==> src/rtl/puf_pkg.sv <==
// Shared types and default constants for the PUF response builder slice.
package puf_pkg;

    localparam int CHAL_W      = 5;
    localparam int DEF_CW      = 8;
    localparam int DEF_NBITS   = 16;
    localparam int DEF_WINDOW  = 64;
    localparam int DEF_SETTLE  = 4;
    localparam int DEF_CLR_CYC = 2;

    typedef enum logic [2:0] {
        ST_IDLE,
        ST_CLEAR,
        ST_MEASURE,
        ST_SETTLE,
        ST_COMPARE,
        ST_DONE
    } puf_state_t;

    function automatic int max3(input int a, input int b, input int c);
        int m;
        m = (a > b) ? a : b;
        return (m > c) ? m : c;
    endfunction

endpackage

==> src/rtl/puf_phase_timer.sv <==
// Loadable down-counter with a zero flag; times the CLEAR, MEASURE and SETTLE phases.
module puf_phase_timer #(
    parameter int W = 7
) (
    input  logic         clk,
    input  logic         rst_n,
    input  logic         i_load,
    input  logic [W-1:0] i_load_val,
    output logic         o_zero
);

    logic [W-1:0] r_cnt;

    always_ff @(posedge clk or posedge rst_n) begin
        if (rst_n) begin
            r_cnt <= '0;
        end else if (i_load) begin
            r_cnt <= i_load_val;
        end else if (r_cnt != '0) begin
            r_cnt <= r_cnt - 1'b1;
        end
    end

    assign o_zero = (r_cnt == '0);

endmodule

==> src/rtl/puf_response_builder.sv <==
// Challenge sequencer for the dual RO bank: clear, gate, settle, compare, assemble NBITS bits.
// Optional 3-pass majority vote per challenge when PUF_MAJORITY_EN is defined.
module puf_response_builder
    import puf_pkg::*;
#(
    parameter int CW      = DEF_CW,
    parameter int NBITS   = DEF_NBITS,
    parameter int WINDOW  = DEF_WINDOW,
    parameter int SETTLE  = DEF_SETTLE,
    parameter int CLR_CYC = DEF_CLR_CYC
) (
    input  logic                       clk,
    input  logic                       rst_n,
    input  logic                       start,
    input  logic [CHAL_W-1:0]          base_challenge,
    input  logic [CW-1:0]              count_a,
    input  logic [CW-1:0]              count_b,
    output logic                       ro_en,
    output logic                       ro_clr,
    output logic [CHAL_W-1:0]          challenge,
    output logic [NBITS-1:0]           resp,
    output logic                       resp_valid,
    input  logic                       resp_ready,
    output logic                       busy,
    output logic [$clog2(NBITS+1)-1:0] tie_cnt
);

    localparam int TW = $clog2(max3(WINDOW, SETTLE, CLR_CYC) + 1);
    localparam int IW = $clog2(NBITS + 1);

    puf_state_t        r_state, w_state_next;
    logic              w_load;
    logic [TW-1:0]     w_load_val;
    logic              w_zero;
    logic [CHAL_W-1:0] r_base, r_chal;
    logic [NBITS-1:0]  r_resp;
    logic [IW-1:0]     r_tie, r_idx;
    logic              r_ro_en, r_ro_clr, r_valid, r_busy;
    logic              w_gt, w_tie, w_bit, w_tie_bit, w_last_pass, w_last_bit;

    assign w_gt       = (count_a > count_b);
    assign w_tie      = (count_a == count_b);
    assign w_last_bit = (r_idx == IW'(NBITS - 1));

`ifdef PUF_MAJORITY_EN
    logic [1:0] r_pass, r_wins, w_votes;
    logic       r_any_tie;

    // wins never exceeds 2 before the final pass, so the 2-bit sum cannot overflow
    assign w_votes     = r_wins + {1'b0, w_gt};
    assign w_bit       = w_votes[1];
    assign w_tie_bit   = r_any_tie | w_tie;
    assign w_last_pass = (r_pass == 2'd2);

    always_ff @(posedge clk or posedge rst_n) begin
        if (rst_n) begin
            r_pass    <= '0;
            r_wins    <= '0;
            r_any_tie <= 1'b0;
        end else if ((r_state == ST_IDLE && start) || (r_state == ST_COMPARE && w_last_pass)) begin
            r_pass    <= '0;
            r_wins    <= '0;
            r_any_tie <= 1'b0;
        end else if (r_state == ST_COMPARE) begin
            r_pass    <= r_pass + 1'b1;
            r_wins    <= w_votes;
            r_any_tie <= w_tie_bit;
        end
    end
`else
    assign w_bit       = w_gt;
    assign w_tie_bit   = w_tie;
    assign w_last_pass = 1'b1;
`endif

    puf_phase_timer #(.W(TW)) u_timer (
        .clk        (clk),
        .rst_n      (rst_n),
        .i_load     (w_load),
        .i_load_val (w_load_val),
        .o_zero     (w_zero)
    );

    always_ff @(posedge clk or posedge rst_n) begin
        if (rst_n) r_state <= ST_IDLE;
        else       r_state <= w_state_next;
    end

    always_comb begin
        w_state_next = r_state;
        w_load       = 1'b0;
        w_load_val   = '0;
        case (r_state)
            ST_IDLE: if (start) begin
                w_state_next = ST_CLEAR;
                w_load       = 1'b1;
                w_load_val   = TW'(CLR_CYC - 1);
            end
            ST_CLEAR: if (w_zero) begin
                w_state_next = ST_MEASURE;
                w_load       = 1'b1;
                w_load_val   = TW'(WINDOW - 1);
            end
            ST_MEASURE: if (w_zero) begin
                w_state_next = ST_SETTLE;
                w_load       = 1'b1;
                w_load_val   = TW'(SETTLE - 1);
            end
            ST_SETTLE: if (w_zero) w_state_next = ST_COMPARE;
            ST_COMPARE: begin
                if (w_last_pass && w_last_bit) begin
                    w_state_next = ST_DONE;
                end else begin
                    w_state_next = ST_CLEAR;
                    w_load       = 1'b1;
                    w_load_val   = TW'(CLR_CYC - 1);
                end
            end
            ST_DONE: if (resp_ready) w_state_next = ST_IDLE;
            default: w_state_next = ST_IDLE;
        endcase
    end

    // Outputs are registered from the next state so they line up exactly with state residency.
    always_ff @(posedge clk or posedge rst_n) begin
        if (rst_n) begin
            r_ro_en  <= 1'b0;
            r_ro_clr <= 1'b0;
            r_busy   <= 1'b0;
            r_valid  <= 1'b0;
            r_base   <= '0;
            r_chal   <= '0;
            r_resp   <= '0;
            r_tie    <= '0;
            r_idx    <= '0;
        end else begin
            r_ro_clr <= (w_state_next == ST_CLEAR);
            r_ro_en  <= (w_state_next == ST_MEASURE);
            r_busy   <= (w_state_next != ST_IDLE);
            r_valid  <= (w_state_next == ST_DONE);
            if (r_state == ST_IDLE && start) begin
                r_base <= base_challenge;
                r_chal <= base_challenge;
                r_resp <= '0;
                r_tie  <= '0;
                r_idx  <= '0;
            end else if (r_state == ST_COMPARE && w_last_pass) begin
                r_resp <= r_resp | (NBITS'(w_bit) << r_idx);
                if (w_tie_bit) r_tie <= r_tie + 1'b1;
                r_idx  <= r_idx + 1'b1;
                r_chal <= r_base + CHAL_W'(r_idx) + CHAL_W'(1);
            end
        end
    end

    assign ro_en      = r_ro_en;
    assign ro_clr     = r_ro_clr;
    assign challenge  = r_chal;
    assign resp       = r_resp;
    assign resp_valid = r_valid;
    assign busy       = r_busy;
    assign tie_cnt    = r_tie;

endmodule

==> config.mk <==
export PLATFORM = ihp-sg13g2
export DESIGN_NAME = puf_response_builder
export DESIGN_NICKNAME = d
export VERILOG_FILES = /design/src/rtl/puf_pkg.sv /design/src/rtl/puf_phase_timer.sv /design/src/rtl/puf_response_builder.sv
export SDC_FILE = /design/constraint.sdc
export NUM_CORES = 1
export LEC_CHECK = 0
export BUFFER_PORTS_ARGS = -buffer_cell sg13g2_buf_2
export CELL_PAD_IN_SITES_DETAIL_PLACEMENT = 0
export CELL_PAD_IN_SITES_GLOBAL_PLACEMENT = 1
export CORE_AREA = 18 18 123 126
export CTS_BUF_LIST = sg13g2_buf_16
export DETAILED_ROUTE_END_ITERATION = 10
export DIE_AREA = 0 0 141 144
export GPL_ROUTABILITY_DRIVEN = 0
export PLACE_DENSITY_LB_ADDON = 0.1
export SYNTH_ARGS = -nofsm -noshare
export SYNTH_HDL_FRONTEND = slang
export SYNTH_SLANG_ARGS = --single-unit
export TNS_END_PERCENT = 1
==> constraint.sdc <==
create_clock -name clk -period 2.7 [get_ports clk]
set_clock_uncertainty 0.15 [all_clocks]
set_input_delay 0.27 -clock clk [delete_from_list [all_inputs] [get_ports clk]]
set_output_delay 0.27 -clock clk [all_outputs]
set_load 0.03 [all_outputs]
Word-level counts from Yosys, hierarchy flattened
Cells that the tools add are included.
{ "totals": {"regBits": 50} }
{ "op_classes": {"bitwise": 1, "n_eq_ne": 10, "n_reduce_logical": 10, "add_sub_neg": 5, "mux": 27, "order_cmp": 1, "n_shift": 1} }
{ "op_table": {"columns": ["op", "count"], "rows": [
  ["$mux W5", 7],
  ["$mux W16", 2],
  ["$pmux W6 S4", 1],
  ["$mux W3", 6],
  ["$pmux W3 S6", 1],
  ["$or A16 B16 Y16", 1],
  ["$shl A1 B5 Y16", 1],
  ["$add A5 B1 Y5 const B", 3],
  ["$mux W7", 2],
  ["$eq A3 B2 Y1 const B", 3],
  ["$eq A3 B3 Y1 const B", 3],
  ["$eq A8 B8 Y1", 1],
  ["$gt A8 B8 Y1", 1],
  ["$logic_not A7 Y1", 1],
  ["$reduce_bool A7 Y1", 1],
  ["$sub A7 B1 Y7 const B", 1],
  ["$eq A3 B1 Y1 const B", 2],
  ["$mux W6", 1],
  ["$reduce_bool A2 Y1", 3],
  ["$add A5 B5 Y5", 1],
  ["$eq A5 B4 Y1 const B", 1],
  ["$mux W1", 5],
  ["$logic_not A3 Y1", 1],
  ["$pmux W1 S3", 1],
  ["other kinds (5)", 5]
]} }

Depth between registers and ports, before layout
Gate-level depths: netlist of the first run.
{ "logic_depth": {"ltp_word": 5, "ltp_mapped": 8, "mapped_depth_nobuf": 5} }

By module
Synthesis of the first run repeated with hierarchy kept, for this count alone.
{ "unflattened": {"hier_cells": 299, "area_unflattened_um2": 4829.7} }
{ "modules_own_cells": {"columns": ["mod", "instances", "area_each_um2", "cells_per_inst"], "rows": [
  ["puf_response_builder", 1, 4171.1, 262],
  ["puf_phase_timer", 1, 658.6, 37]
]} }

Worst setup path before layout of the first run
No wires, ideal clock.
{ "synth_path": {"path_kind": "input port to flip-flop", "from": "input count_b[7]", "to": "register r_tie[2] (netlist: tie_cnt[2])", "required_ps": 2411, "n_path_buf": 2, "slack_ps": 1353, "t_arrival_ps": 1058, "path_stages": 7, "setup_ps": 139, "cell_sequence": "xor2_1 nor4_2 and4_1 buf_8 buf_8 nor3_1 nor4_1"} }
{ "synth_between": {"elab_chain_cells": 3} }
{ "synth_rtl": {"columns": ["item", "line_no", "source"], "rows": [
  ["start, declared", "puf_response_builder.sv:17", "input logic [CW-1:0] count_b,"],
  ["$eq A8 B8 Y1", "puf_response_builder.sv:42", "assign w_tie = (count_a == count_b);"],
  ["$reduce_bool A2 Y1 (no line)", null, null],
  ["$reduce_and A2 Y1 (no line)", null, null],
  ["end signal, assigned", "puf_response_builder.sv:149", "if (w_tie_bit) r_tie <= r_tie + 1'b1;"],
  ["end, declared", "puf_response_builder.sv:37", "logic [IW-1:0] r_tie, r_idx;"]
]} }
Every way passes these cells.
A chain may end at the register's enable or synchronous reset.

Worst setup path after layout of the first run
{ "layout_path": {"from": "register r_state[2]", "to": "register r_resp[0] (netlist: resp[0])"} }
{ "layout_between": {"elab_chain_cells": 3, "word_cells_on_any_way": 5, "cone_classes": "eq/ne (1); mux (1); reduce/logical (3)"} }
{ "layout_rtl": {"columns": ["item", "line_no", "source"], "rows": [
  ["start, declared", "puf_response_builder.sv:31", "puf_state_t r_state, w_state_next;"],
  ["start signal, assigned", "puf_response_builder.sv:86", "else r_state <= w_state_next;"],
  ["$logic_not A3 Y1", "puf_response_builder.sv:141", "if (r_state == ST_IDLE && start) begin"],
  ["$logic_and A1 B1 Y1", "puf_response_builder.sv:141", null],
  ["$mux W16 / $reduce_bool A2 Y1 (equally long branches)", null, null],
  ["end signal, assigned", "puf_response_builder.sv:148", "r_resp <= r_resp | (NBITS'(w_bit) << r_idx);"],
  ["end, declared", "puf_response_builder.sv:36", "logic [NBITS-1:0] r_resp;"]
]} }
Several ways; a longest one is shown, not always the timed one.

==> results of run 1 <==
## cell type report
type                    count  area (sq um)  area share [%]
clock buffers               9           408            6.68
clock inverters             6          32.7           0.535
inverters                  12          65.3            1.07
multi-input cells         237          2460            40.2
flip-flops and latches     50          2450            40.1
repair buffers             82           695            11.4
## state kept, by name, summed over array words and instances (netlist names)
register       cells
ro_en              1
resp_valid         1
u_timer.r_cnt      7
challenge          5
r_base             5
ro_clr             1
busy               1
r_state            3
tie_cnt            5
r_idx              5
resp              16
## synthesized netlist by cell type, types with 8 or more instances
| cell | n |
|---|---|
| dfrbpq_1 | 50 |
| a21o_1 | 19 |
| nand3_1 | 11 |
| xor2_1 | 8 |
| mux2_1 | 10 |
| o21ai_1 | 11 |
| nor4_1 | 12 |
| and2_1 | 28 |
| nand2b_1 | 11 |
| or2_1 | 9 |
| nand2_1 | 13 |
| a21oi_1 | 21 |
| nor2b_1 | 11 |
| nor2_1 | 25 |
| inv_1 | 12 |
| buf_1 | 10 |
| nor3_1 | 14 |
## per-stage QoR
stage,area [sq um],cells
floorplan,5190,319
detailed placement,5670,381
CTS,6110,396
global route,6110,396
global placement,5670,381
finish,6110,396
## how the worst min path moves through the flow
stage	from	to	cells past startpoint
after floorplan	u_timer.r_cnt[6]	u_timer.r_cnt[6]	1
after global placement	u_timer.r_cnt[6]	u_timer.r_cnt[6]	1
after detailed placement	u_timer.r_cnt[6]	u_timer.r_cnt[6]	1
after CTS	u_timer.r_cnt[6]	u_timer.r_cnt[6]	1
after global routing	u_timer.r_cnt[6]	u_timer.r_cnt[6]	1
final	u_timer.r_cnt[6]	u_timer.r_cnt[6]	1
## logic make-up after synthesis
logic type	Yosys count	share of synthesized area [%]
xor gates and xnor gates	14	3.92
buffers and inverters	32	5.45
AOI/OAI and AO/OA	62	13.0
muxes	10	3.50
DFF	50	47.2
and+or+nand+nor	151	27.0
## report_power, final
| part | internal (W) | switching, W |
|---|---|---|
| registers | 0.00134 | 0.0000976 |
| clock network | 0.000491 | 0.000229 |
| logic | 0.000383 | 0.000496 |
## layer usage
layer / share of wire [%] / vias to the layer above
Metal3: 43 / 14
Metal2: 56 / 1053
Metal1: - / 1290
Metal4: 0.58 / 0
Metal5: 0 / -
==> impl_metrics.json, run 1 <==
{
  "status": "finished, final reports clean",
  "initial_core_util_pct": 46.9,
  "synthCells": 319,
  "final_nets": 417,
  "htreeDepth": 3,
  "slowest_delay_ns": 0.27,
  "syn-num-nets": 344,
  "clockRootBuffer": "buf_16",
  "final_common_cell": "buf_2",
  "holdWs_ns": 0.134,
  "die_h_um": 144,
  "coreArea_sq_um": 11100,
  "ys_types": 31,
  "cp_top_family": "simple AND/OR/NAND/NOR gates",
  "hold_violations": 0,
  "grtUsagemetal4_pct": 0,
  "vias_per_cell": 5.95,
  "rsz0062_at_grt": "false",
  "synth_area_leaders": "dfrbpq_1 (47%), and2_1 (4.9%), a21o_1 (4.7%)",
  "num_vias": 2357,
  "irDropWorstVdd_mv": 4.75,
  "finalMaxSlewViolations": 0,
  "required_ns": 2.60,
  "metal3_length_mm": 4.12,
  "crit_path_top_delay_cell": "nand3_1",
  "firstDrtPassIters": 4,
  "min_period_ns": 1.66,
  "cts.sinks": 50,
  "rows": 28,
  "worstSkewPairLatency_ns": 0.16,
  "routed_wl_mm": 9.47,
  "routedWlPerCell_um": 23.9,
  "place_ws_ns": 1.04,
  "worstSetupPathType": "register to register",
  "rrSetupSlack_ns": 1.04,
  "cp_num_cells": 7,
  "tap_cells": 0,
  "drcViolationCount": 0,
  "grt_overflow": 0,
  "drt-metal2-wl_mm": 5.30,
  "diodes": 0,
  "fin_crit_sh_pct": 61.4,
  "tns_ns": 0,
  "cp_max_fo": 8,
  "drv_fanout": 0,
  "finalWorstSetupSlack_ns": 1.04,
  "clock.fmax_ghz": 0.603,
  "cts.path.max_buffers": 2,
  "cp.buffers_inverters": 3,
  "end_kind": "register",
  "yosysWarnings": 1,
  "drv_cap": 0,
  "synth_largest_area_cell": "dfrbpq_1",
  "grt_max_degree": 9,
  "synth_flop_cell": "dfrbpq_1",
  "drt-initial-drc-count": 105,
  "hp-class": "register to register",
  "p_leak_nw": 343,
  "cts_resized": 0,
  "metal3_usage_pct": 10.3,
  "fin_total_pwr_w": 0.00303,
  "final_cell_mix": "buf_2 (55), dfrbpq_1 (50), and2_1 (28), buf_1 (27), nor2_1 (25)",
  "cts_made_buffers": 9,
  "die_w_um": 141,
  "drive_gt1_share_pct": 17.2,
  "synthesis.area_sq_um": 5190,
  "critPathMostFrequentCell": "buf_1",
  "final_util_pct": 55.1,
  "ctsHoldBuffers": 0,
  "area_growth_pct": 17.7,
  "ant_nets": 0,
  "ioPinCount": 55,
  "endpoint": "resp[0]",
  "worst_pin_slew_ns": 0.286,
  "power_density_nw_per_um2": 497,
  "dp_hpwl_mm": 7.46,
  "nFillCells": 620,
  "grt_use_metal2_pct": 16.4,
  "startpoint_type": "register",
  "clk_pin_slew_ns": 0.02,
  "yosysSeqAreaShare_pct": 47.2,
  "setup_violations": 0,
  "die-area_sq_um": 20300,
  "timing.rr.end": "resp[0]",
  "grt_usage_pct": 6.52,
  "cts_tree": "done",
  "reg2reg_depth": 7,
  "cp_cell_sequence": "buf_1 -> nor2_1 -> nand3_1 -> buf_1 -> buf_1 -> and2_1 -> a21o_1",
  "worst_r2r_startpoint": "r_state[2]",
  "synth_area_per_cell_sq_um": 16.3,
  "critPathArrivalTime_ns": 1.56,
  "antenna_found_initial": 0,
  "post-cts-setup-buffers": 0,
  "top_usage_layer": "Metal2",
  "ys_ff_latch": 50,
  "portBuffers": 54,
  "metal4WireLength_um": 55,
  "synth_top_area_share_pct": 47.2,
  "grt_pass1_wl_mm": 15.2,
  "slew_headroom_pct": 88.6,
  "grt_pass1_vias": 2517,
  "crit_path_start": "r_state[2]"
}
No activity file was read; power rests on OpenSTA's default activity.
==> inputs of run 2 (changes only) <==
Settings changed: CORE_AREA 18 18 123 126 to 18 18 127 130, DIE_AREA 0 0 141 144 to 0 0 145 148.
Clock period 2.7 ns to 1.74 ns, I/O delays scaled along.
==> run 2 against run 1 <==
- non-clock buffer count is 5 higher
- combinational power is 54% higher
- final cell count is 1.3% higher
- largest power group unchanged
- critical path type unchanged
- worst setup slack worse by 0.75 ns
- sequential share of layout area is 0.38 points lower
- hold slack worse by 0.076 ns
==> impl_metrics.json, run 2 (same netlist as run 1, synthesis figures left out) <==
{
  "firstDrtPassIters": 4,
  "worst_pin_slew_ns": 0.358,
  "rsz0062_at_grt": "false",
  "clk_pin_slew_ns": 0.02,
  "ioPinCount": 55,
  "clock.fmax_ghz": 0.691,
  "worstSetupPathType": "register to register",
  "clockPowerShare_pct": 23.6,
  "setup_violations": 0,
  "final_common_cell": "buf_2",
  "drv_cap": 0,
  "power_density_nw_per_um2": 765,
  "drive_gt1_share_pct": 18.0,
  "power.switching_w": 0.00128,
  "ctsHoldBuffers": 0,
  "intPower_w": 0.00344,
  "ant_nets": 0,
  "cts_made_buffers": 9,
  "grt_use_metal2_pct": 18.0,
  "grt_usage_pct": 6.67,
  "required_ns": 1.64,
  "final_nets": 422,
  "die_h_um": 148,
  "dp_hpwl_mm": 7.71,
  "cts_tree": "done",
  "cp_max_fo": 8,
  "vias_per_cell": 6.07,
  "p_comb_share_pct": 28.6,
  "htreeDepth": 3,
  "status": "finished, final reports clean",
  "hold_violations": 0,
  "cts.path.max_buffers": 2,
  "initial_core_util_pct": 43.6,
  "p_leak_nw": 391,
  "clockRootBuffer": "buf_16",
  "die_w_um": 145,
  "post-cts-setup-buffers": 0,
  "drv_fanout": 0,
  "top_usage_layer": "Metal2",
  "tap_cells": 0,
  "coreArea_sq_um": 11900,
  "cts.sinks": 50,
  "final_cell_mix": "buf_2 (58), dfrbpq_1 (50), and2_1 (28), buf_1 (28), nor2_1 (25)",
  "critPathArrivalTime_ns": 1.34,
  "grt_pass1_vias": 2562,
  "worstSkewPairLatency_ns": 0.16,
  "routedWlPerCell_um": 24.8,
  "cts_resized": 0,
  "finalMaxSlewViolations": 0,
  "largest_reg_flops": 16,
  "irDropWorstVdd_mv": 6.53,
  "num_vias": 2433,
  "antenna_found_initial": 0,
  "routed_wl_mm": 9.94,
  "grt_overflow": 0,
  "switching_share_pct": 27.2,
  "final_util_pct": 51.8,
  "cp_cell_sequence": "nor2_1 -> nor2b_1 -> nand3_1 -> nor4_1 -> a21o_1",
  "rows": 29,
  "slew_headroom_pct": 85.7,
  "drt-initial-drc-count": 174,
  "area_growth_pct": 18.8,
  "crit_path_top_delay_cell": "nor2b_1",
  "drcViolationCount": 0,
  "power_frac_seq_pct": 47.8,
  "tns_ns": 0,
  "startpoint_type": "register",
  "die-area_sq_um": 21500,
  "portBuffers": 54,
  "grt_pass1_wl_mm": 16.3,
  "min_period_ns": 1.45,
  "grt_max_degree": 9,
  "slowest_delay_ns": 0.34,
  "finalWorstSetupSlack_ns": 0.292,
  "diodes": 0,
  "fin_crit_sh_pct": 83.2,
  "grtUsagemetal4_pct": 0,
  "metal3_usage_pct": 9.82,
  "hp-class": "input port to register",
  "end_kind": "register",
  "place_ws_ns": 0.189
}
-- run 2: cell types whose count changed in the layout (fill, tap and decap cells not counted) --
cell | previous run | this run
buf_2 | 55 | 58
buf_1 | 27 | 28
buf_8 | 0 | 1
-- run 2: critical path: cells and delay by family (launching register included) --
kind	cells	cell delay, ns
and+or+nand+nor	4	0.77
DFF	1	0.25
AOI/OAI and AO/OA	1	0.15
-- run 2: stage by stage --
step / power (W) / instances / hold slack [ns] / instance area [sq um]
floorplan: 0.00325 / 319 / 0.109 / 5190
global placement: 0.00361 / 386 / 0.120 / 5720
detailed placement: 0.00362 / 386 / 0.120 / 5720
CTS: 0.00475 / 401 / 0.0428 / 6170
global route: 0.00497 / 401 / 0.0485 / 6170
finish: 0.00472 / 401 / 0.0577 / 6170
-- run 2: worst paths after layout --
check                      depth (start not counted)  slack, ns                to               from
max                                                5       0.29           resp[3]         r_state[0]
min                                                2       0.06         r_base[2]  base_challenge[2]
max reg2reg                                        5       0.29           resp[3]         r_state[0]
min reg2reg                                        1       0.13  u_timer.r_cnt[6]   u_timer.r_cnt[6]
max in group asynchronous                          4       0.87          resp[15]              rst_n
min in group asynchronous                          2       0.16  u_timer.r_cnt[1]              rst_n
-- run 2: per-layer routing --
| metal | vias up | wire length [um] |
|---|---|---|
| Metal1 | 1305 | - |
| Metal2 | 1101 | 5550 |
| Metal3 | 27 | 4260 |
| Metal4 | 0 | 133 |
| Metal5 | - | 0 |
-- run 2: area by class of cell --
type / count / area [sq um]
Fill cell: 702 / 5730
Multi-Input combinational cell: 237 / 2460
Sequential cell: 50 / 2450
Inverter: 12 / 65.3
Clock inverter: 6 / 32.7
Timing Repair Buffer: 87 / 753
Clock buffer: 9 / 408
-- run 2: power by group through the flow --
stage / Clock (W) / Combinational, W / Sequential [W]
5_1_grt: 0.00117 / 0.00150 / 0.00229
4_1_cts: 0.00113 / 0.00136 / 0.00226
3_3_place_gp: 0 / 0.00135 / 0.00226
6_report: 0.00111 / 0.00135 / 0.00225
2_1_floorplan: 0 / 0.000878 / 0.00237
3_5_place_dp: 0 / 0.00136 / 0.00227
==> inputs of run 3 (changes only) <==
Settings changed: CORE_AREA 18 18 127 130 to 18 18 133 136, DIE_AREA 0 0 145 148 to 0 0 151 154.
Clock period 1.74 ns to 1.3 ns, I/O delays scaled along.
==> run 3 against run 2 <==
- register-to-register slack got worse by 0.25 ns
- design area rose by 6.5%
- sequential power rose by 33%
- sequential share of layout area fell by 2.4 points
- flip-flop and latch count did not move
- worst setup slack got worse by 0.25 ns
- combinational power rose by 44%
- core utilization fell by 1.4 points
- routed wire length rose by 3.0%
- power rose by 36%
- critical path type unchanged
- critical endpoint is now resp[11]
- largest cell class unchanged
==> impl_metrics.json, run 3 (same netlist as run 1, synthesis figures left out) <==
{
  "cts_made_buffers": 9,
  "setup_violations": 0,
  "drv_cap": 0,
  "startpoint_type": "register",
  "initial_core_util_pct": 39.9,
  "drcViolationCount": 0,
  "grt_overflow": 0,
  "min_period_ns": 1.25,
  "final_common_cell": "buf_2",
  "grt_pass1_vias": 2723,
  "power_density_nw_per_um2": 980,
  "grt_usage_pct": 6.33,
  "p_leak_nw": 435,
  "worstSkewPairLatency_ns": 0.17,
  "status": "finished, final reports clean",
  "ioPinCount": 55,
  "worstSetupPathType": "register to register",
  "critPathArrivalTime_ns": 1.15,
  "slew_headroom_pct": 91.5,
  "routedWlPerCell_um": 23.4,
  "ant_nets": 0,
  "cts_tree": "done",
  "die_h_um": 154,
  "place_ws_ns": -0.0813,
  "die_w_um": 151,
  "power.switching_w": 0.00175,
  "drive_gt1_share_pct": 21.0,
  "nFillCells": 796,
  "switching_share_pct": 27.2,
  "clock.fmax_ghz": 0.798,
  "rows": 30,
  "p_comb_share_pct": 30.1,
  "required_ns": 1.20,
  "grt_max_degree": 9,
  "cts.sinks": 50,
  "clockRootBuffer": "buf_16",
  "final_nets": 459,
  "largest_reg_flops": 16,
  "firstDrtPassIters": 4,
  "final_cell_mix": "buf_2 (66), buf_1 (51), dfrbpq_1 (49), and2_1 (28), nor2_1 (24)",
  "portBuffers": 54,
  "hold_violations": 0,
  "power_frac_seq_pct": 46.6,
  "area_growth_pct": 26.5,
  "num_vias": 2524,
  "cts.path.max_buffers": 2,
  "vias_per_cell": 5.76,
  "hp-class": "input port to register",
  "die-area_sq_um": 23300,
  "drv_fanout": 0,
  "coreArea_sq_um": 13000,
  "post-cts-setup-buffers": 0,
  "tns_ns": 0,
  "irDropWorstVdd_mv": 16.5,
  "end_kind": "register",
  "fin_crit_sh_pct": 96.4,
  "finalMaxSlewViolations": 0,
  "finalWorstSetupSlack_ns": 0.0468,
  "drt-initial-drc-count": 175,
  "clk_pin_slew_ns": 0.02,
  "holdWs_ns": 0.0224,
  "htreeDepth": 3,
  "worst_pin_slew_ns": 0.213,
  "antenna_found_initial": 0,
  "routed_wl_mm": 10.2,
  "grt_pass1_wl_mm": 16.8,
  "rsz0062_at_grt": "true",
  "intPower_w": 0.00468,
  "cp_max_fo": 8,
  "diodes": 0,
  "dp_hpwl_mm": 8.13,
  "clockPowerShare_pct": 23.2,
  "tap_cells": 0
}
[run 3: cell count changes in the layout (fill, tap and decap cells not counted), moves of 2 or more]
| cell | before | now |
|---|---|---|
| dlygate4sd3_1 | 0 | 2 |
| buf_1 | 28 | 51 |
| buf_8 | 1 | 4 |
| nor4_2 | 2 | 4 |
| nor4_1 | 12 | 10 |
| buf_2 | 58 | 66 |
[run 3: critical path, stage by stage, from the launching register on]
cell and delay (ns):
dfrbpq_1 0.25, nand2b_2 0.12, nand3b_1 0.17, buf_2 0.14
nor4_1 0.17, a21o_1 0.14
[run 3: worst paths after layout]
path | from | to | slack (ns) | cells after the start
setup / recovery | r_state[2] | resp[11] | 0.05 | 5
setup reg to reg | r_state[2] | resp[11] | 0.05 | 5
min in group asynchronous | rst_n | resp[3] | 0.17 | 3
max in group asynchronous | rst_n | r_base[3] | 0.56 | 4
hold / removal | base_challenge[3] | r_base[3] | 0.02 | 2
hold reg to reg | u_timer.r_cnt[6] | u_timer.r_cnt[6] | 0.13 | 1
[run 3: repair_timing]
action                     CTS  global route
resized for setup            1            11
gates cloned                 0             0
setup endpoints to repair    1            19
hold buffers                 2             0
hold endpoints to repair     2             0
pin swaps                    0             3
[run 3: power groups by stage]
stage | sequential [W] | clock, W | combinational, W
4_1_cts | 0.00301 | 0.00152 | 0.00194
2_1_floorplan | 0.00317 | 0 | 0.00117
3_5_place_dp | 0.00302 | 0 | 0.00193
3_3_place_gp | 0.00301 | 0 | 0.00192
6_report | 0.00300 | 0.00150 | 0.00194
5_1_grt | 0.00306 | 0.00158 | 0.00216
[run 3: metal layers]
layer	routed length (um)	vias up	part of all wire [%]	track usage, %
Metal4	181	2	1.8	0
Metal2	5650	1106	55	15.7
Metal1	-	1385	-	-
Metal5	4	-	0.039	0
Metal3	4400	31	43	10.1
[run 3: stage by stage]
| stage | std cells | cell area (sq um) | power, W | util, % |
|---|---|---|---|---|
| 2_1_floorplan | 319 | 5190 | 0.00435 | - |
| 3_3_place_gp | 421 | 6040 | 0.00493 | 46.4 |
| 3_5_place_dp | 421 | 6040 | 0.00495 | 46.4 |
| 4_1_cts | 438 | 6520 | 0.00646 | 50.1 |
| 5_1_grt | 438 | 6560 | 0.00680 | 50.5 |
| 6_report | 438 | 6560 | 0.00643 | 50.5 |
[run 3: layout make-up]
class	count	area (sq um)	area share [%]
clock buffers	9	408	6.22
clock inverters	6	32.7	0.498
inverters	12	67.1	1.02
multi-input cells	237	2490	38.0
flip-flops and latches	50	2450	37.3
repair buffers	124	1110	16.9
